[config.mk]
export PLATFORM = asap7
export DESIGN_NAME = serial_sym_rx
export DESIGN_NICKNAME = d
export VERILOG_FILES = /design/src/rtl/serial_sym_rx.sv
export SDC_FILE = /design/constraint.sdc
export NUM_CORES = 1
export LEC_CHECK = 0
export ABC_AREA = 1
export BUFFER_PORTS_ARGS = -buffer_cell BUFx2_ASAP7_75t_R
export CORE_ASPECT_RATIO = 1.75
export CORE_UTILIZATION = 40
export CORNER = BC
export DETAILED_ROUTE_END_ITERATION = 10
export PLACE_DENSITY = 0.59
export SETUP_SLACK_MARGIN = 40.0
export SYNTH_ARGS = -nofsm -noshare
export SYNTH_HDL_FRONTEND = slang
export SYNTH_SLANG_ARGS = --single-unit
[constraint.sdc]
# times in ps, capacitances in fF
create_clock -name clk -period 213 [get_ports clk]
set_input_delay 21.3 -clock clk [delete_from_list [all_inputs] [get_ports clk]]
set_output_delay 21.3 -clock clk [all_outputs]
set_load 2 [all_outputs]
[src/rtl/serial_sym_rx.sv]
// Serial receiver: start bit, SYMS_PER_FRAME 2-bit symbols (MSB first), stop bit.
// Completed symbols go into a first-word fall-through FIFO for a downstream consumer.
module serial_sym_rx #(
  parameter int SYMS_PER_FRAME = 4,
  parameter int FIFO_DEPTH     = 4
) (
  input  logic       clk,
  input  logic       rst_n,
  input  logic       bit_en,
  input  logic       rx_bit,
  output logic [1:0] sym_out,
  output logic       sym_valid,
  input  logic       sym_ready,
  output logic       frame_done,
  output logic       frame_err,
  output logic       overflow,
  output logic       busy
);
  localparam int SW = (SYMS_PER_FRAME > 1) ? $clog2(SYMS_PER_FRAME) : 1;
  localparam int AW = $clog2(FIFO_DEPTH);
  localparam int CW = $clog2(FIFO_DEPTH + 1);
  localparam logic [SW-1:0] LAST_SYM = SW'(SYMS_PER_FRAME - 1);
  localparam logic [CW-1:0] FULL_CNT = CW'(FIFO_DEPTH);

  typedef enum logic [1:0] {IDLE, DATA, STOP} state_t;

  state_t        state, state_nx;
  logic [SW-1:0] cnt, cnt_nx;
  logic          phase, phase_nx;
  logic          msb, msb_nx;
  logic          push, done_set, err_set;
  logic [1:0]    run_q;

  // Release of rst_n ripples through two flops before a start bit is honoured.
  always_ff @(posedge clk or negedge rst_n)
    if (!rst_n) run_q <= 2'b00;
    else        run_q <= {run_q[0], 1'b1};

  always_ff @(posedge clk or negedge rst_n) begin
    if (!rst_n) begin
      state      <= IDLE;
      cnt        <= '0;
      phase      <= 1'b0;
      msb        <= 1'b0;
      frame_done <= 1'b0;
      frame_err  <= 1'b0;
    end else begin
      state      <= state_nx;
      cnt        <= cnt_nx;
      phase      <= phase_nx;
      msb        <= msb_nx;
      frame_done <= done_set;
      frame_err  <= err_set;
    end
  end

  always_comb begin
    state_nx = state;
    cnt_nx   = cnt;
    phase_nx = phase;
    msb_nx   = msb;
    push     = 1'b0;
    done_set = 1'b0;
    err_set  = 1'b0;
    if (bit_en) begin
      case (state)
        IDLE: if (run_q[1] && !rx_bit) begin
          state_nx = DATA;
          cnt_nx   = '0;
          phase_nx = 1'b0;
        end
        DATA: if (!phase) begin
          msb_nx   = rx_bit;
          phase_nx = 1'b1;
        end else begin
          push     = 1'b1;
          phase_nx = 1'b0;
          if (cnt == LAST_SYM) begin
            cnt_nx   = '0;
            state_nx = STOP;
          end else begin
            cnt_nx = cnt + 1'b1;
          end
        end
        STOP: begin
          state_nx = IDLE;
          if (rx_bit) done_set = 1'b1;
          else        err_set  = 1'b1;
        end
        default: state_nx = IDLE;
      endcase
    end
  end

  assign busy = (state != IDLE);

  logic [FIFO_DEPTH-1:0][1:0] mem;
  logic [AW-1:0] wr_ptr, rd_ptr;
  logic [CW-1:0] count;
  logic          pop, full, wr_en;

  assign full      = (count == FULL_CNT);
  assign sym_valid = (count != '0);
  assign pop       = sym_valid & sym_ready;
  // A full FIFO still accepts the new symbol when the head leaves on the same edge.
  assign wr_en     = push & (~full | pop);
  assign sym_out   = sym_valid ? mem[rd_ptr] : 2'b00;

  always_ff @(posedge clk)
    if (wr_en) mem[wr_ptr] <= {msb, rx_bit};

  always_ff @(posedge clk or negedge rst_n) begin
    if (!rst_n) begin
      wr_ptr   <= '0;
      rd_ptr   <= '0;
      count    <= '0;
      overflow <= 1'b0;
    end else begin
      if (wr_en) wr_ptr <= wr_ptr + 1'b1;
      if (pop)   rd_ptr <= rd_ptr + 1'b1;
      count <= count + CW'(wr_en) - CW'(pop);
      if (push && full && !pop) overflow <= 1'b1;
    end
  end
endmodule

[asap7_excerpts/config.mk]
# Excerpt of asap7/config.mk
# A value set with ?= is a default, which the design's own settings replace.
export DONT_USE_CELLS          = *x1p*_ASAP7* *xp*_ASAP7*
export DONT_USE_CELLS          += SDF* ICG*
export IO_PLACER_H             ?= M4
export IO_PLACER_V             ?= M5
export MIN_ROUTING_LAYER       ?= M2
export MIN_CLK_ROUTING_LAYER   ?= M4
export MAX_ROUTING_LAYER       ?= M7
[asap7_excerpts/tech.lef]
# Excerpt of asap7/lef/asap7_tech_1x_201209.lef
LAYER M2
  TYPE ROUTING ;
  DIRECTION HORIZONTAL ;
  WIDTH 0.018 ;
  PITCH 0.045 0.036 ;
END M2
LAYER M3
  TYPE ROUTING ;
  DIRECTION VERTICAL ;
  PITCH 0.036 ;
  WIDTH 0.018 ;
END M3
LAYER M4
  TYPE ROUTING ;
  DIRECTION HORIZONTAL ;
  PITCH 0.048 ;
  WIDTH 0.024 ;
END M4
LAYER M5
  TYPE ROUTING ;
  DIRECTION VERTICAL ;
  PITCH 0.048 ;
  WIDTH 0.024 ;
END M5
LAYER M6
  TYPE ROUTING ;
  DIRECTION HORIZONTAL ;
  PITCH 0.064 ;
  WIDTH 0.032 ;
END M6
LAYER M7
  TYPE ROUTING ;
  DIRECTION VERTICAL ;
  PITCH 0.064 ;
  WIDTH 0.032 ;
  TYPE ROUTING ;
  DIRECTION VERTICAL ;
END M7
# Excerpt of asap7/lef/asap7sc7p5t_28_R_1x_220121a.lef
SITE asap7sc7p5t
  CLASS CORE ;
  SIZE 0.054 BY 0.270 ;
END asap7sc7p5t
[asap7_excerpts/setRC.tcl]
# Excerpt of asap7/setRC.tcl
# kohm/um and fF/um, for estimates until the routed wires are extracted.
set_layer_rc -layer M2 -resistance 4.62311E-02 -capacitance 1.84542E-01
set_layer_rc -layer M3 -resistance 3.63251E-02 -capacitance 1.53955E-01
set_layer_rc -layer M4 -resistance 2.03083E-02 -capacitance 1.89434E-01
set_layer_rc -layer M5 -resistance 1.93005E-02 -capacitance 1.71593E-01
set_layer_rc -layer M6 -resistance 1.18619E-02 -capacitance 1.76146E-01
set_layer_rc -layer M7 -resistance 1.25311E-02 -capacitance 1.47030E-01
set_wire_rc -signal -resistance 3.23151E-02 -capacitance 1.73323E-01
set_wire_rc -clock -resistance 5.13971E-02 -capacitance 1.44549E-01
[asap7_excerpts/cells.lib]
/* An excerpt, not the whole library; the values are those that the flow read. It holds, for a
   selection of cell families, the type with the most total area after synthesis of run 1. It also
   covers part of the worst setup path after layout of run 1. Some of that path's arcs have their
   delay table, with only the index points near the path's slews and loads. Where several tables fit
   an arc's edges, the slowest sets its delay; tables that set no delay on this path are left out.
   The other tables are samples, cut to their first index points. All files have the units and
   conditions of the first. Other cells, attributes and tables are omitted. */
/* asap7/lib/NLDM/asap7sc7p5t_AO_RVT_FF_nldm_211120.lib.gz */
library (asap7sc7p5t_AO_RVT_FF_nldm_211120) {
  delay_model : table_lookup;
  capacitive_load_unit (1,ff);
  leakage_power_unit : "1pW";
  time_unit : "1ps";
  voltage_unit : "1V";
  input_threshold_pct_fall : 50;
  input_threshold_pct_rise : 50;
  nom_temperature : 0;
  nom_voltage : 0.77;
  output_threshold_pct_fall : 50;
  output_threshold_pct_rise : 50;
  slew_lower_threshold_pct_fall : 10;
  slew_lower_threshold_pct_rise : 10;
  slew_upper_threshold_pct_fall : 90;
  slew_upper_threshold_pct_rise : 90;
  operating_conditions (PVT_0P77V_0C) {
    process : 1;
    temperature : 0;
    voltage : 0.77;
  }
  cell (AO21x1_ASAP7_75t_R) {
    area : 0.08748;
    leakage_power () {
      value : 82.0151;
    }
    pin (Y) {
      direction : output;
      function : "(A1 * A2) + (B)";
      max_capacitance : 46.08;
    }
    pin (A1) {
      direction : input;
      capacitance : 0.620008;
    }
    pin (A2) {
      direction : input;
      capacitance : 0.634173;
    }
    pin (B) {
      direction : input;
      capacitance : 0.634463;
    }
  }
}
/* asap7/lib/NLDM/asap7sc7p5t_INVBUF_RVT_FF_nldm_220122.lib.gz */
library (asap7sc7p5t_INVBUF_RVT_FF_nldm_211120) {
  lu_table_template (delay_template_7x7_x1) {
    variable_1 : input_net_transition;
    variable_2 : total_output_net_capacitance;
  }
  cell (INVx4_ASAP7_75t_R) {
    area : 0.08748;
    pin (Y) {
      direction : output;
      function : "!A";
      max_capacitance : 184.32;
      timing () {
        related_pin : "A";
        timing_sense : negative_unate;
        timing_type : combinational;
        cell_fall (delay_template_7x7_x1) {
          index_1 ("10, 20, 40");
          index_2 ("2.88, 5.76, 11.52");
          values ( \
            "5.67323, 7.83062, 11.2904", \
            "7.1301, 9.94438, 14.2799", \
            "8.92144, 12.7233, 18.5092" \
          );
        }
      }
    }
    pin (A) {
      direction : input;
      capacitance : 2.5933;
    }
  }
}
/* asap7/lib/NLDM/asap7sc7p5t_OA_RVT_FF_nldm_211120.lib.gz */
library (asap7sc7p5t_OA_RVT_FF_nldm_211120) {
  lu_table_template (delay_template_7x7_x1) {
    variable_1 : input_net_transition;
    variable_2 : total_output_net_capacitance;
  }
  cell (OA21x2_ASAP7_75t_R) {
    area : 0.10206;
    pin (Y) {
      direction : output;
      function : "(A1 * B) + (A2 * B)";
      max_capacitance : 92.16;
      timing () {
        related_pin : "A1";
        timing_sense : positive_unate;
        timing_type : combinational;
        cell_fall (delay_template_7x7_x1) {
          index_1 ("10, 20, 40");
          index_2 ("1.44, 2.88");
          values ( \
            "18.0556, 20.5361", \
            "20.2547, 22.7275", \
            "23.7309, 26.284" \
          );
        }
      }
    }
    pin (A1) {
      direction : input;
      capacitance : 0.618357;
    }
    pin (A2) {
      direction : input;
      capacitance : 0.64849;
    }
    pin (B) {
      direction : input;
      capacitance : 0.636321;
    }
  }
}
/* asap7/lib/NLDM/asap7sc7p5t_SIMPLE_RVT_FF_nldm_211120.lib.gz */
library (asap7sc7p5t_SIMPLE_RVT_FF_nldm_250407) {
  lu_table_template (delay_template_7x7) {
    variable_1 : input_net_transition;
    variable_2 : total_output_net_capacitance;
  }
  cell (FAx1_ASAP7_75t_R) {
    area : 0.20412;
    pin (CON) {
      direction : output;
      function : "(!A * !B) + (!A * !CI) + (!B * !CI)";
      max_capacitance : 46.08;
      timing () {
        related_pin : "CI";
        timing_sense : negative_unate;
        timing_type : combinational;
        when : "(!A * B)";
        cell_rise (delay_template_7x7) {
          index_1 ("5, 10");
          index_2 ("0.72, 1.44, 2.88");
          values ( \
            "13.4748, 17.357, 24.9282", \
            "14.9002, 18.8075, 26.4331" \
          );
        }
      }
    }
    pin (SN) {
      direction : output;
      function : "(A * B * !CI) + (A * !B * CI) + (!A * B * CI) + (!A * !B * !CI)";
      max_capacitance : 46.08;
    }
    pin (A) {
      direction : input;
      capacitance : 2.04328;
    }
    pin (B) {
      direction : input;
      capacitance : 2.24198;
    }
    pin (CI) {
      direction : input;
      capacitance : 1.65129;
    }
  }
  cell (NAND2x2_ASAP7_75t_R) {
    area : 0.1458;
    cell_leakage_power : 146.047;
    leakage_power () {
      value : 146.047;
    }
    pin (Y) {
      direction : output;
      function : "(!A) + (!B)";
      max_capacitance : 92.16;
      timing () {
        related_pin : "A";
        timing_sense : negative_unate;
        timing_type : combinational;
        cell_rise (delay_template_7x7) {
          index_1 ("10, 20");
          index_2 ("1.44, 2.88, 5.76");
          values ( \
            "9.34862, 11.3785, 15.3199", \
            "12.2252, 14.6549, 18.7669" \
          );
        }
      }
    }
    pin (A) {
      direction : input;
      capacitance : 2.09909;
    }
    pin (B) {
      direction : input;
      capacitance : 2.22176;
    }
  }
  cell (NOR2x1_ASAP7_75t_R) {
    area : 0.08748;
    cell_leakage_power : 45.8729;
    leakage_power () {
      value : 45.8729;
    }
    pin (Y) {
      direction : output;
      function : "(!A * !B)";
      max_capacitance : 46.08;
    }
    pin (A) {
      direction : input;
      capacitance : 1.08944;
    }
    pin (B) {
      direction : input;
      capacitance : 1.10419;
    }
  }
  cell (XOR2x2_ASAP7_75t_R) {
    area : 0.16038;
    pin (Y) {
      direction : output;
      function : "(A * !B) + (!A * B)";
      max_capacitance : 92.16;
      timing () {
        related_pin : "A";
        timing_sense : non_unate;
        timing_type : combinational;
        cell_rise (delay_template_7x7) {
          index_1 ("20, 40");
          index_2 ("1.44, 2.88, 5.76");
          values ( \
            "27.5547, 30.1879, 34.6614", \
            "31.3886, 34.001, 38.463" \
          );
        }
      }
    }
    pin (A) {
      direction : input;
      capacitance : 0.995826;
    }
    pin (B) {
      direction : input;
      capacitance : 1.08174;
    }
  }
}
/* asap7/lib/NLDM/asap7sc7p5t_SEQ_RVT_FF_nldm_220123.lib */
library (asap7sc7p5t_SEQ_RVT_FF_nldm_220123) {
  lu_table_template (delay_template_7x7) {
    variable_1 : input_net_transition;
    variable_2 : total_output_net_capacitance;
  }
  power_lut_template (passive_power_template_7x1) {
    variable_1 : input_transition_time;
  }
  cell (DFFASRHQNx1_ASAP7_75t_R) {
    area : 0.37908;
    leakage_power () {
      value : 190.671;
    }
    pin (QN) {
      direction : output;
      function : "IQN";
      max_capacitance : 46.08;
      timing () {
        related_pin : "CLK";
        timing_sense : non_unate;
        timing_type : rising_edge;
        cell_rise (delay_template_7x7) {
          index_1 ("10, 20, 40");
          index_2 ("2.88, 5.76");
          values ( \
            "47.8334, 57.5094", \
            "50.5411, 60.2201", \
            "54.4694, 64.1477" \
          );
        }
      }
    }
    pin (CLK) {
      direction : input;
      capacitance : 0.503152;
      internal_power () {
        when : "(!D * !RESETN * !SETN * !QN)";
        rise_power (passive_power_template_7x1) {
          index_1 ("5, 10, 20");
          values ( \
            "0.3345, 0.32966, 0.324972" \
          );
        }
      }
    }
    pin (D) {
      direction : input;
      capacitance : 0.623429;
    }
    pin (RESETN) {
      direction : input;
      capacitance : 0.802909;
    }
    pin (SETN) {
      direction : input;
      capacitance : 1.16446;
    }
    ff (IQN,IQNN) {
      clear : "!SETN";
      clocked_on : "CLK";
      next_state : "!D";
      preset : "!RESETN";
    }
  }
}
Word-level counts from Yosys, hierarchy flattened
Index checks and enable logic that the tools add are counted.

Output and inout bits: 7. Register bits after elaboration: 26. Logic and storage cells: 75.

Mux-type cells: 26. Add/sub/neg operators: 5. Reductions and logical operators: 14. $lt $le $gt $ge: 3. Bitwise gates (word level): 5. Eq/ne operators: 7.

Operator list (number): $mux W2 (9); $mux W1 (11); $bwmux W8 (1); $pmux W2 S2 (2); $reduce_and A4 Y1 (2); $add A2 B1 Y2 const B (3); $lt A2 B3 Y1 const B (2); $ne A2 B2 Y1 const B (3); $reduce_and A3 Y1 (2); $bmux W2 S2 (1); $demux W2 S2 (1); $eq A2 B2 Y1 const B (2); $logic_and A1 B1 Y1 (4); $reduce_bool A2 Y1 (2); $add A3 B1 Y3 (1); $eq A3 B3 Y1 const B (1); $reduce_bool A3 Y1 (1); $sub A3 B1 Y3 (1); $and A1 B1 Y1 (2); $eq A2 B1 Y1 const B (1); $ge A2 B1 Y1 const B (1); $logic_not A1 Y1 (2); $logic_not A2 Y1 (1); $not A1 Y1 (2); 2 further kinds (2).

Longest topological paths before layout
Gate-level depths: netlist of run 1.

Depth in word-level cells: 6. Mapped depth: 8.

Worst setup path after synthesis of run 1
OpenSTA, ideal clock, no wires.

Path type: register to register. From: register state[0]. To: register count[2]. Required time: 198.3 ps. Buffers on the path: 0. Path slack: 4.5 ps. Setup time: 14.7 ps. Arrival: 193.8 ps. Stages on the path, launching flop included: 9. Period minus slack after synthesis: 208.5 ps. Path through: DFFASRHQNx1 > INVx4 > NAND2x2 > NOR2x2 > NAND2x2 > NOR2x1 > OA21x2 > FAx1 > XOR2x2.

Longest elaborated chain between the ends: 6.

RTL lines: start: declaration (line 27) `state_t state, state_nx;`; start signal: assignment (line 48) `state <= state_nx;`; $eq A2 B1 Y1 (line 66) `case (state)`; $mux W1 (line 66); $mux W1 (line 65) `if (bit_en) begin`; $and A1 B1 Y1 (line 106) `assign wr_en = push & (~full | pop);`; $add A3 B1 Y3 (line 121) `count <= count + CW'(wr_en) - CW'(pop);`; $sub A3 B1 Y3 (line 121); end signal: assignment (line 121); end: declaration (line 99) `logic [CW-1:0] count;`.

Every way passes these cells. A chain may end at the register's enable or synchronous reset.

Worst setup path after layout of run 1
Same ends and word-level chain as after synthesis.

The excerpt's cells in the synthesized netlist of run 1
Instances and area: DFFASRHQNx1 (number 18, area of all instances 6.823 um2); AO21x1 (number 16, area of all instances 1.400 um2); NAND2x2 (number 9, area of all instances 1.312 um2); NOR2x1 (number 15, area of all instances 1.312 um2); XOR2x2 (number 6, area of all instances 0.962 um2); OA21x2 (number 4, area of all instances 0.408 um2); FAx1 (number 1, area of all instances 0.204 um2); INVx4 (number 1, area of all instances 0.087 um2); other types (16) (number 89, area of all instances 9.258 um2); total (number 159, area of all instances 21.768 um2).

Worst setup path after layout of run 1, arc by arc
Loads are pin plus wire capacitance. Wire resistance can move a delay away from a plain table lookup.

Path type: register to register. Launch clock arrival: 38.7 ps.

Arc by arc: DFFASRHQNx1 (pins CLK to QN, edge in and out rise to rise, wire delay to the input 0.0 ps, input transition 35.1 ps, load 4.75 fF, arc delay 59.6 ps); INVx4 (pins A to Y, edge in and out rise to fall, wire delay to the input 0.4 ps, input transition 39.8 ps, load 2.85 fF, arc delay 8.8 ps); NAND2x2 (pins A to Y, edge in and out fall to rise, wire delay to the input 0.2 ps, input transition 11.5 ps, load 3.29 fF, arc delay 12.3 ps); NOR2x2 (pins B to Y, edge in and out rise to fall, wire delay to the input 0.5 ps, input transition 19.3 ps, load 2.87 fF, arc delay 11.3 ps); NAND2x2 (pins A to Y, edge in and out fall to rise, wire delay to the input 0.2 ps, input transition 14.0 ps, load 2.25 fF, arc delay 11.7 ps); NOR2x1 (pins B to Y, edge in and out rise to fall, wire delay to the input 0.3 ps, input transition 13.2 ps, load 1.45 fF, arc delay 9.8 ps); OA21x2 (pins A1 to Y, edge in and out fall to fall, wire delay to the input 0.1 ps, input transition 16.4 ps, load 1.70 fF, arc delay 19.9 ps); FAx1 (pins CI to CON, edge in and out fall to rise, wire delay to the input 0.1 ps, input transition 8.8 ps, load 0.98 fF, arc delay 16.0 ps); XOR2x2 (pins A to Y, edge in and out rise to rise, wire delay to the input 0.1 ps, input transition 28.5 ps, load 0.81 fF, arc delay 28.0 ps).

Arrival: 217.9 ps. Required time: 238.5 ps. Path slack: 20.6 ps.

==> key figures, run 1 <==
Timing
  • RSZ-0062 raised after global routing: true
  • Relative slew slack: 80.9%
  • TNS Setup: 0 ps
  • Final Hold Fails: 0
  • Fmax: about 5.2 GHz
  • Final worst slack: 20.6 ps
  • Worst slew pin tran: just over 60 ps
  • Post-route minimum period: about 190 ps
  • Clock skew: approximately 4.8 ps
  • Slew Viols, Final: 0
  • Final Setup Violations: 0
  • Tcrit/Tclk final: approximately nine tenths

Synthesis
  • Post-synthesis compound-gate area fraction: 15.3%
  • Area contributors post-synth: DFFASRHQNx1, DFFHQNx1, AO21x1, NAND2x2, NOR2x1
  • Synth Instances: about 160
  • Post-synth top area share: about a third
  • Sequential element share of the synthesized area: between 40% and 50%
  • Area share of xor/xnor cells in the synthesized design: ~4.4%
  • Largest family of logic cells by synthesized area: simple AND/OR/NAND/NOR gates
  • Post-synth cell types: 24
  • Most frequent cell after synthesis: INVx1
  • Synth area leader: DFFASRHQNx1
  • Register bit total from synthesis: 26
  • Synth cell count leaders: INVx1, DFFASRHQNx1, AO21x1
  • Top FF cell, synth: DFFASRHQNx1
  • Mean Syn Cell Area: about 0.14 um^2
  • Post-synthesis adder-cell area fraction: less than 1%
  • Asr flop ratio synth: between 60 and 70%
  • Post-Syn Area: 21.8 um^2
  • Simple-gate portion of the synthesized area: between 20 and 30%
  • Synth warnings: 1

Worst setup path
  • Critical Path Fanout Max: 3
  • Crit Path Category: register to register
  • Worst endpoint required time: 239 ps
  • CP endpoint kind: register
  • CP arrival: 218 ps
  • Startpoint types: register

Placed design
  • Count of input and output buffers: 11
  • Pre-CTS setup slack: approximately 13 ps
  • HPWL Detailed: between 200 and 300 um
  • GPL Wtd Cong: approximately 0.52

Clocking
  • Sinks on Clock Net: 26
  • TritonCTS clock tree: done
  • # H-tree levels: 1
  • Clk buf depth: 2
  • Root Buffer: BUFx2
  • Worst-path clk slew: roughly 35 ps
  • Num CTS Buffers: 3
  • Clock network latency to the later pin of the worst-skew pair: roughly 39 ps

Global routing
  • Largest net degree at the start of global routing: 19
  • Global-route wire length before repair: approximately 620 um
  • Global Route Usage Sum: 5.31%
  • Total grt overflow: 0
  • Number of global-route vias before repair: roughly 1400

Job
  • Max Cap Viol: 0

Final layout
  • Area Overhead vs Synth: 33.4%
  • Ant. Diodes: 0
  • Layout cell share with drive strength beyond 1: around two fifths
  • Nets: ~230
  • Fillers: 289

Die
  • Die ar.: approximately 89 um^2
  • Die height: between 10 and 15 um
  • Die width: approximately 7.6 um
  • Boundary Pins: 12
  • Core area: 52.1 um^2
  • Initial Util: between 40% and 50%
  • Cell Rows: 35

Route
  • Total number of vias: around 1400
  • Vias per inst: 4.78
  • 1st-pass router iterations: 2
  • DRT iter0 DRCs: 22
  • Post-route ant nets: 0
  • Final WL: 369 um
  • Residual DRC: 0
  • WL per Instance: 1.26 um

Power
  • Peak supply drop: 0.0175 V
  • Power per cell area: around 40000 nW/um^2
  • Leak pwr: ~16 nW

Hold path
  • Class of the worst hold path: primary input to asynchronous set/reset pin

Run status
  • Outcome: finished clean
-- placed cells by master (no fill, tap or decap), types with 4 or more instances in the layout --
cell type / instances
XOR2x2: 6
DFFHQNx1: 8
TIEHIx1: 19
AND2x2: 5
NOR2x1: 15
OA21x2: 4
BUFx2: 17
BUFx3: 27
NAND2x2: 12
NAND2x1: 10
OAI21x1: 8
DFFASRHQNx1: 18
AO21x1: 15
BUFx6f: 4
AOI21x1: 5
NOR2x2: 4
INVx1: 24
INVx2: 5
NAND3x1: 5
-- metrics by stage --
stage / power (mW) / instance area (um^2) / hold WS [ps] / utilization [%] / std cells
after floorplan: 0.875 / 22.6 / 4.40 / - / 177
after global placement: 0.951 / 25.7 / 29.4 / 49.4 / 262
after detailed placement: 0.960 / 25.7 / 30.2 / 49.4 / 262
after CTS: 1.13 / 28.1 / 7.32 / 53.9 / 287
after global routing: 1.21 / 29.0 / 6.20 / 55.8 / 294
final: 1.16 / 29.0 / 5.67 / 55.8 / 294
-- routing by layer --
metal | routed length, um | vias to the layer above | track usage, %
M6 | 0 | 0 | 0
M4 | 16 | 7 | 1.06
M1 | - | 601 | -
M3 | 228 | 36 | 13.2
M2 | 116 | 762 | 9.31
M5 | 8 | 0 | 1.66
M7 | 0 | - | 0
-- path summary, 6_finish.rpt --
kind | to | slack, ps | cells past startpoint | from
hold reg to reg | run_q[1] | 32 | 1 | run_q[0]
setup reg to reg | count[2] | 21 | 8 | state[0]
hold / removal | frame_done | 6 | 3 | rst_n
setup / recovery | count[2] | 21 | 8 | state[0]
max in group asynchronous | count[2] | 188 | 3 | rst_n
min in group clk | frame_err | 9 | 3 | bit_en
-- repair_timing --
action,in CTS,in global routing
setup endpoints to repair,13,15
endpoints found under the hold margin,21,0
pin swaps,7,5
setup buffers,16,7
gates resized for setup,6,8
hold buffers,5,0
-- layout make-up --
cell class | instances | area (um^2) | share of cell area, %
clock buffer | 3 | 0.219 | 0.753
tie | 19 | 0.831 | 2.86
sequential | 26 | 9.16 | 31.5
clock inverter | 1 | 0.0729 | 0.251
timing repair buffer | 45 | 3.97 | 13.7
multi-input combinational | 100 | 11.3 | 39.0
tap | 70 | 2.04 | 7.03
inverter | 30 | 1.43 | 4.92
-- cell families after synthesis --
| family | after synthesis |
|---|---|
| AO/OA/AOI/OAI | 33 |
| XOR/XNOR | 6 |
| adder cells (fa/ha/maj) | 1 |
| buffers and inverters | 32 |
| flip-flops | 26 |
| other | 1 |
| AND/OR/NAND/NOR | 60 |
-- flip-flops by register name (all words and copies together) (netlist names) --
name / count
msb: 1
phase: 1
mem: 8
overflow: 1
rd_ptr: 2
frame_done: 1
wr_ptr: 2
cnt: 2
count: 3
state: 2
frame_err: 1
run_q: 2
-- critical path: stages, from the launching register on --
cell and delay, ps:
DFFASRHQNx1 60, INVx4 9, NAND2x2 12, NOR2x2 11, NAND2x2 12, NOR2x1 10, OA21x2 20, FAx1 16
XOR2x2 28
-- report_power, final --
part           switching [mW]  internal [mW]  leakage (nW)
Sequential             0.0759          0.303          3.25
Clock                  0.0579         0.0222         0.179
Combinational           0.346          0.360          12.6
Note: power is estimated with default switching activity, not from simulation.
==> run 2, diff against run 1 <==
Settings changed: CORE_ASPECT_RATIO 1.75 to 2.
==> key figures, run 2 (synthesized netlist as in run 1, its figures left out) <==
Run status
  • Outcome: finished clean (unchanged)

Worst setup path
  • Crit Path Category: register to register (unchanged)
  • Crit path top cell by count: NAND2x2 (unchanged)
  • CP top delay family: flip-flops (unchanged)
  • Worst endpoint required time: 240 ps (was 239 ps)
  • Startpoint types: register (unchanged)
  • Slowest cell on the critical path: DFFASRHQNx1 (unchanged)
  • CP endpoint kind: register (unchanged)
  • Critical path, cell by cell: INVx4 > NAND2x2 > NOR2x2 > NAND2x2 > NOR2x1 > OA21x2 > FAx1 > XOR2x2 (unchanged)
  • WP buf/inv: 1 (unchanged)
  • Max incr delay on CP: 60 ps (about the same)
  • CP arrival: 217 ps (was 218 ps)
  • Critical Path Fanout Max: 3 (unchanged)

Timing
  • Relative slew slack: 81.5% (was 80.9%)
  • Post-route minimum period: 191 ps (was 192 ps)
  • RSZ-0062 raised after global routing: true (unchanged)
  • Final Hold Fails: 0 (unchanged)
  • Fmax: 5.24 GHz (was 5.20 GHz)
  • TNS Setup: 0 ps (unchanged)
  • Tcrit/Tclk final: 89.6% (was 90.3%)
  • Final Setup Violations: 0 (unchanged)
  • Slew Viols, Final: 0 (unchanged)
  • Worst slew pin tran: 59.2 ps (was 61.1 ps)
  • Clock skew: 3.69 ps (was 4.85 ps)

Clocking
  • Clock network latency to the later pin of the worst-skew pair: 39 ps (about the same)
  • Root Buffer: BUFx2 (unchanged)
  • Num CTS Buffers: 3 (unchanged)
  • Clk buf depth: 2 (unchanged)
  • Worst-path clk slew: 34 ps (was 35 ps)
  • Sinks on Clock Net: 26 (unchanged)
  • TritonCTS clock tree: done (unchanged)
  • # H-tree levels: 1 (unchanged)

Placed design
  • GPL Wtd Cong: 0.493 (was 0.525)
  • Count of input and output buffers: 11 (unchanged)
  • HPWL Detailed: 280 um (was 284 um)

Final layout
  • Most frequent cells in the layout: BUFx3, INVx1, TIEHIx1, DFFASRHQNx1, BUFx2 (unchanged)
  • Ant. Diodes: 0 (unchanged)
  • Top Registers: mem: 8 flops, count: 3 flops (unchanged)
  • Area of the multi-input gates: 11.3 um^2 (about the same)
  • Layout cell share with drive strength beyond 1: 43.0% (was 41.1%)
  • Reg with most FFs: mem (unchanged)
  • Area Overhead vs Synth: 36.3% (was 33.4%)
  • Flip-flop and latch area: 9.16 um^2 (unchanged)
  • Fillers: 312 (was 289)
  • Most common cell after layout, fill and taps aside: BUFx3 (unchanged)
  • Number of flip-flops in the largest register: 8 (unchanged)
  • Nets: 237 (was 231)

Route
  • Total number of vias: 1464 (was 1406)
  • DRT iter0 DRCs: 18 (was 22)
  • Residual DRC: 0 (unchanged)
  • 1st-pass router iterations: 2 (unchanged)
  • WL per Instance: 1.25 um (was 1.26 um)
  • Final WL: 381 um (was 369 um)
  • Post-route ant nets: 0 (unchanged)
  • Vias per inst: 4.78 (about the same)

Global routing
  • Number of global-route vias before repair: 1499 (was 1421)
  • Global Route Usage Sum: 5.64% (was 5.31%)
  • Global-route wire length before repair: 628 um (was 619 um)
  • Largest net degree at the start of global routing: 19 (unchanged)
  • Total grt overflow: 0 (unchanged)

Power
  • Peak supply drop: 0.0132 V (was 0.0175 V)
  • Power per cell area: 40300 nW/um^2 (was 40100 nW/um^2)
  • Pwr Total: 1.20 mW (was 1.16 mW)
  • Leak pwr: 16.6 nW (was 16.1 nW)

Die
  • Core area: 53.2 um^2 (was 52.1 um^2)
  • Initial Util: 40.9% (was 41.8%)
  • Cell Rows: 38 (was 35)
  • Boundary Pins: 12 (unchanged)
  • Die height: 12.4 um (was 11.8 um)
  • Die width: 7.22 um (was 7.58 um)
  • Die ar.: 89.7 um^2 (was 89.1 um^2)

Hold path
  • Class of the worst hold path: primary input to asynchronous set/reset pin (unchanged)

Job
  • Max Cap Viol: 0 (unchanged)
==> run 2: cell types whose count changed in the layout (fill, tap and decap cells not counted), sizes merged <==
cell  before  now
BUF       48   54
==> run 2: layer usage <==
| layer | global-route usage [%] | wire [um] | up-vias |
|---|---|---|---|
| M1 | - | - | 613 |
| M2 | 9.38 | 117 | 807 |
| M3 | 14.0 | 237 | 32 |
| M4 | 0.952 | 11 | 12 |
| M5 | 2.45 | 14 | 0 |
| M6 | 0 | 0 | 0 |
| M7 | 0 | 0 | - |
==> run 2: report_power, final <==
| part | leakage [nW] | switching [mW] | internal (mW) |
|---|---|---|---|
| Clock | 0.179 | 0.0598 | 0.0222 |
| Sequential | 3.25 | 0.0764 | 0.303 |
| Combinational | 13.1 | 0.353 | 0.381 |
| Total | 16.6 | 0.489 | 0.707 |
==> run 2: what timing repair did <==
item	CTS	global route
setup buffers	19	9
hold buffers	5	0
pin swaps	17	14
setup endpoints to repair	11	20
gates resized for setup	7	10
endpoints found under the hold margin	21	0
==> run 2: final timing paths <==
kind | startpoint | end | slack [ps] | cells past startpoint
max in group asynchronous | rst_n | rd_ptr[1] | 190 | 3
min reg2reg | run_q[0] | run_q[1] | 32 | 1
min | rst_n | state[0] | 6 | 3
max | state[0] | count[2] | 22 | 8
max reg2reg | state[0] | count[2] | 22 | 8
min in group clk | bit_en | frame_err | 10 | 3
==> run 2: final cells by class <==
| cell class | count | area share (%) |
|---|---|---|
| clock buffer | 3 | 0.737 |
| tap | 76 | 7.47 |
| multi-input combinational | 100 | 38.0 |
| sequential | 26 | 30.9 |
| tie | 19 | 2.80 |
| inverter | 30 | 4.77 |
| timing repair buffer | 51 | 15.1 |
| clock inverter | 1 | 0.246 |
==> run 2: tightest hold or removal path: cells and delay by family <==
| kind | cells | cell delay, ps |
|---|---|---|
| buffers and inverters | 3 | 53 |
==> run 2: metrics by stage <==
stage	hold WS [ps]	cells	instance area (um^2)	util [%]	setup WS, ps
after floorplan	4.40	177	22.6	-	9.19
after global placement	29.4	269	26.0	48.8	16.4
after detailed placement	29.8	269	26.0	48.8	11.4
after CTS	4.80	297	28.4	53.5	16.5
after global routing	4.22	306	29.7	55.8	13.5
final	6.46	306	29.7	55.8	22.2
==> run 3, diff against run 2 <==
Settings changed: CTS_BUF_LIST from default to BUFx4_ASAP7_75t_R BUFx8_ASAP7_75t_R BUFx16f_ASAP7_75t_R.
==> key figures, run 3 (synthesized netlist as in run 1, its figures left out) <==
Worst setup path
  • Crit Path Category: register to register (unchanged)
  • Startpoint types: register (unchanged)
  • WP buf/inv: 1 (unchanged)
  • CP arrival: 221 ps (was 217 ps)
  • Crit path top cell by count: NAND2x2 (unchanged)
  • CP endpoint kind: register (unchanged)
  • CP top delay family: flip-flops (unchanged)
  • Max incr delay on CP: 57 ps (was 60 ps)
  • Critical Path Fanout Max: 3 (unchanged)
  • Worst endpoint required time: 241 ps (was 240 ps)
  • Slowest cell on the critical path: DFFASRHQNx1 (unchanged)
  • Critical path, cell by cell: INVx4 > NAND2x2 > NOR2x2 > NAND2x2 > NOR2x1 > OA21x2 > FAx1 > XOR2x2 (unchanged)

Final layout
  • Reg with most FFs: mem (unchanged)
  • Top Registers: mem: 8 flops, count: 3 flops (unchanged)
  • Most frequent cells in the layout: BUFx3, INVx1, TIEHIx1, DFFASRHQNx1 (was BUFx3, INVx1, TIEHIx1, DFFASRHQNx1, BUFx2)
  • Design area: 29.2 um^2 (was 29.7 um^2)
  • Ant. Diodes: 0 (unchanged)
  • Number of flip-flops in the largest register: 8 (unchanged)
  • Layout cell share with drive strength beyond 1: 40.3% (was 43.0%)
  • Area Overhead vs Synth: 34.0% (was 36.3%)
  • Most common cell after layout, fill and taps aside: BUFx3 (unchanged)
  • Nets: 233 (was 237)

Timing
  • Slew Viols, Final: 0 (unchanged)
  • Final Setup Violations: 0 (unchanged)
  • RSZ-0062 raised after global routing: true (unchanged)
  • Tcrit/Tclk final: 90.3% (was 89.6%)
  • Clock skew: 3.46 ps (was 3.69 ps)
  • Post-route minimum period: 192 ps (was 191 ps)
  • TNS Setup: 0 ps (unchanged)
  • Relative slew slack: 81.3% (was 81.5%)
  • Final Hold Fails: 0 (unchanged)
  • Worst slew pin tran: 59.8 ps (was 59.2 ps)
  • Fmax: 5.20 GHz (was 5.24 GHz)

Power
  • Internal power: 0.700 mW (was 0.707 mW)
  • Leak pwr: 15.9 nW (was 16.6 nW)
  • Switching share of power: 40.3% (was 40.9%)
  • Switching power: 0.474 mW (was 0.489 mW)
  • Pwr Total: 1.17 mW (was 1.20 mW)
  • Logic pwr share: 59.4% (was 61.4%)
  • Clock power share: 8.1% (was 6.9%)
  • Reg power frac: 32.4% (was 31.8%)
  • Power per cell area: 40200 nW/um^2 (was 40300 nW/um^2)
  • Peak supply drop: 0.0125 V (was 0.0132 V)

Die
  • Die width: 7.22 um (unchanged)
  • Boundary Pins: 12 (unchanged)
  • Cell Rows: 38 (unchanged)
  • Die height: 12.4 um (unchanged)
  • Initial Util: 40.9% (unchanged)
  • Die ar.: 89.7 um^2 (unchanged)
  • Core area: 53.2 um^2 (unchanged)

Job
  • Max Cap Viol: 0 (unchanged)

Placed design
  • Placed instance area: 26.0 um^2 (unchanged)
  • Count of input and output buffers: 11 (unchanged)
  • GPL Wtd Cong: 0.493 (unchanged)
  • HPWL Detailed: 280 um (unchanged)

Route
  • Vias per inst: 4.71 (was 4.78)
  • DRT iter0 DRCs: 23 (was 18)
  • Residual DRC: 0 (unchanged)
  • Post-route ant nets: 0 (unchanged)
  • Final WL: 368 um (was 381 um)
  • Total number of vias: 1423 (was 1464)
  • WL per Instance: 1.22 um (was 1.25 um)
  • 1st-pass router iterations: 4 (was 2)

Hold path
  • Class of the worst hold path: primary input to register (was primary input to asynchronous set/reset pin)

Global routing
  • Global Route Usage Sum: 5.50% (was 5.64%)
  • Largest net degree at the start of global routing: 19 (unchanged)
  • Global-route wire length before repair: 615 um (was 628 um)
  • Number of global-route vias before repair: 1483 (was 1499)
  • Total grt overflow: 0 (unchanged)

Clocking
  • TritonCTS clock tree: done (unchanged)
  • Sinks on Clock Net: 26 (unchanged)
  • Clk buf depth: 2 (unchanged)
  • Num CTS Buffers: 3 (unchanged)
  • Worst-path clk slew: 22 ps (was 34 ps)
  • Clock network latency to the later pin of the worst-skew pair: 42 ps (was 39 ps)
  • Root Buffer: BUFx4 (was BUFx2)
  • # H-tree levels: 1 (unchanged)

Run status
  • Outcome: finished clean (unchanged)
==> run 3: cell types whose count changed in the layout (fill, tap and decap cells not counted), moves of 2 or more <==
| cell | delta |
|---|---|
| NOR2x2 | -2 |
| NOR2x1 | +2 |
| BUFx3 | -2 |
| BUFx2 | -4 |
| BUFx4 | +3 |
==> run 3: routing by layer <==
layer	wire length, um	GRT usage (%)	share of wire [%]
M6	0	0	0
M2	112	8.73	30
M5	16	2.54	4.3
M4	9	0.952	2.4
M3	230	13.9	63
M7	0	0	0
==> run 3: area by class of cell <==
| cell class | instances | area (um^2) |
|---|---|---|
| well taps | 76 | 2.22 |
| clock buffers | 3 | 0.306 |
| inverters | 30 | 1.40 |
| flip-flops and latches | 26 | 9.16 |
| repair buffers | 47 | 4.10 |
| tie cells | 19 | 0.831 |
| fillers | 303 | 24.0 |
| clock inverters | 1 | 0.0729 |
| multi-input cells | 100 | 11.1 |
==> run 3: final timing paths <==
| check | from | endpoint | slack, ps | depth (start not counted) |
|---|---|---|---|---|
| setup / recovery | state[0] | count[2] | 21 | 8 |
| min in group asynchronous | rst_n | wr_ptr[1] | 7 | 3 |
| setup reg to reg | state[0] | count[2] | 21 | 8 |
| max in group asynchronous | rst_n | count[2] | 191 | 3 |
| hold / removal | rx_bit | msb | 0.8 | 2 |
| hold reg to reg | run_q[0] | run_q[1] | 31 | 1 |
==> run 3: timing repair <==
item                                    CTS  global route
gates cloned                              0             0
endpoints found under the setup margin    9            16
hold buffers                              4             0
resized for setup                         2             9
setup buffers                            17             8
endpoints found under the hold margin    20             0
pin swaps                                 4             4
==> run 3: per-stage QoR <==
| step | setup WS [ps] | hold slack (ps) | instances | utilization, % |
|---|---|---|---|---|
| 2_1_floorplan | 9.19 | 4.40 | 177 | - |
| 3_3_place_gp | 16.4 | 29.4 | 269 | 48.8 |
| 3_5_place_dp | 11.4 | 29.8 | 269 | 48.8 |
| 4_1_cts | 21.5 | 0.0437 | 294 | 53.0 |
| 5_1_grt | 15.1 | 1.59 | 302 | 54.9 |
| 6_report | 20.6 | 0.772 | 302 | 54.9 |
==> run 3: power by group through the flow <==
stage	Combinational (mW)	Sequential, mW	Clock [mW]
after global placement	0.556	0.400	0
final	0.697	0.381	0.0955
after global routing	0.729	0.388	0.102
after detailed placement	0.563	0.401	0
after floorplan	0.488	0.387	0
after CTS	0.646	0.383	0.0990
==> run 3: worst register-to-register path: stages, from the launching register on <==
cell and delay [ps]:
DFFASRHQNx1 57, INVx4 10, NAND2x2 13, NOR2x2 11, NAND2x2 11, NOR2x1 10
OA21x2 21, FAx1 17, XOR2x2 28
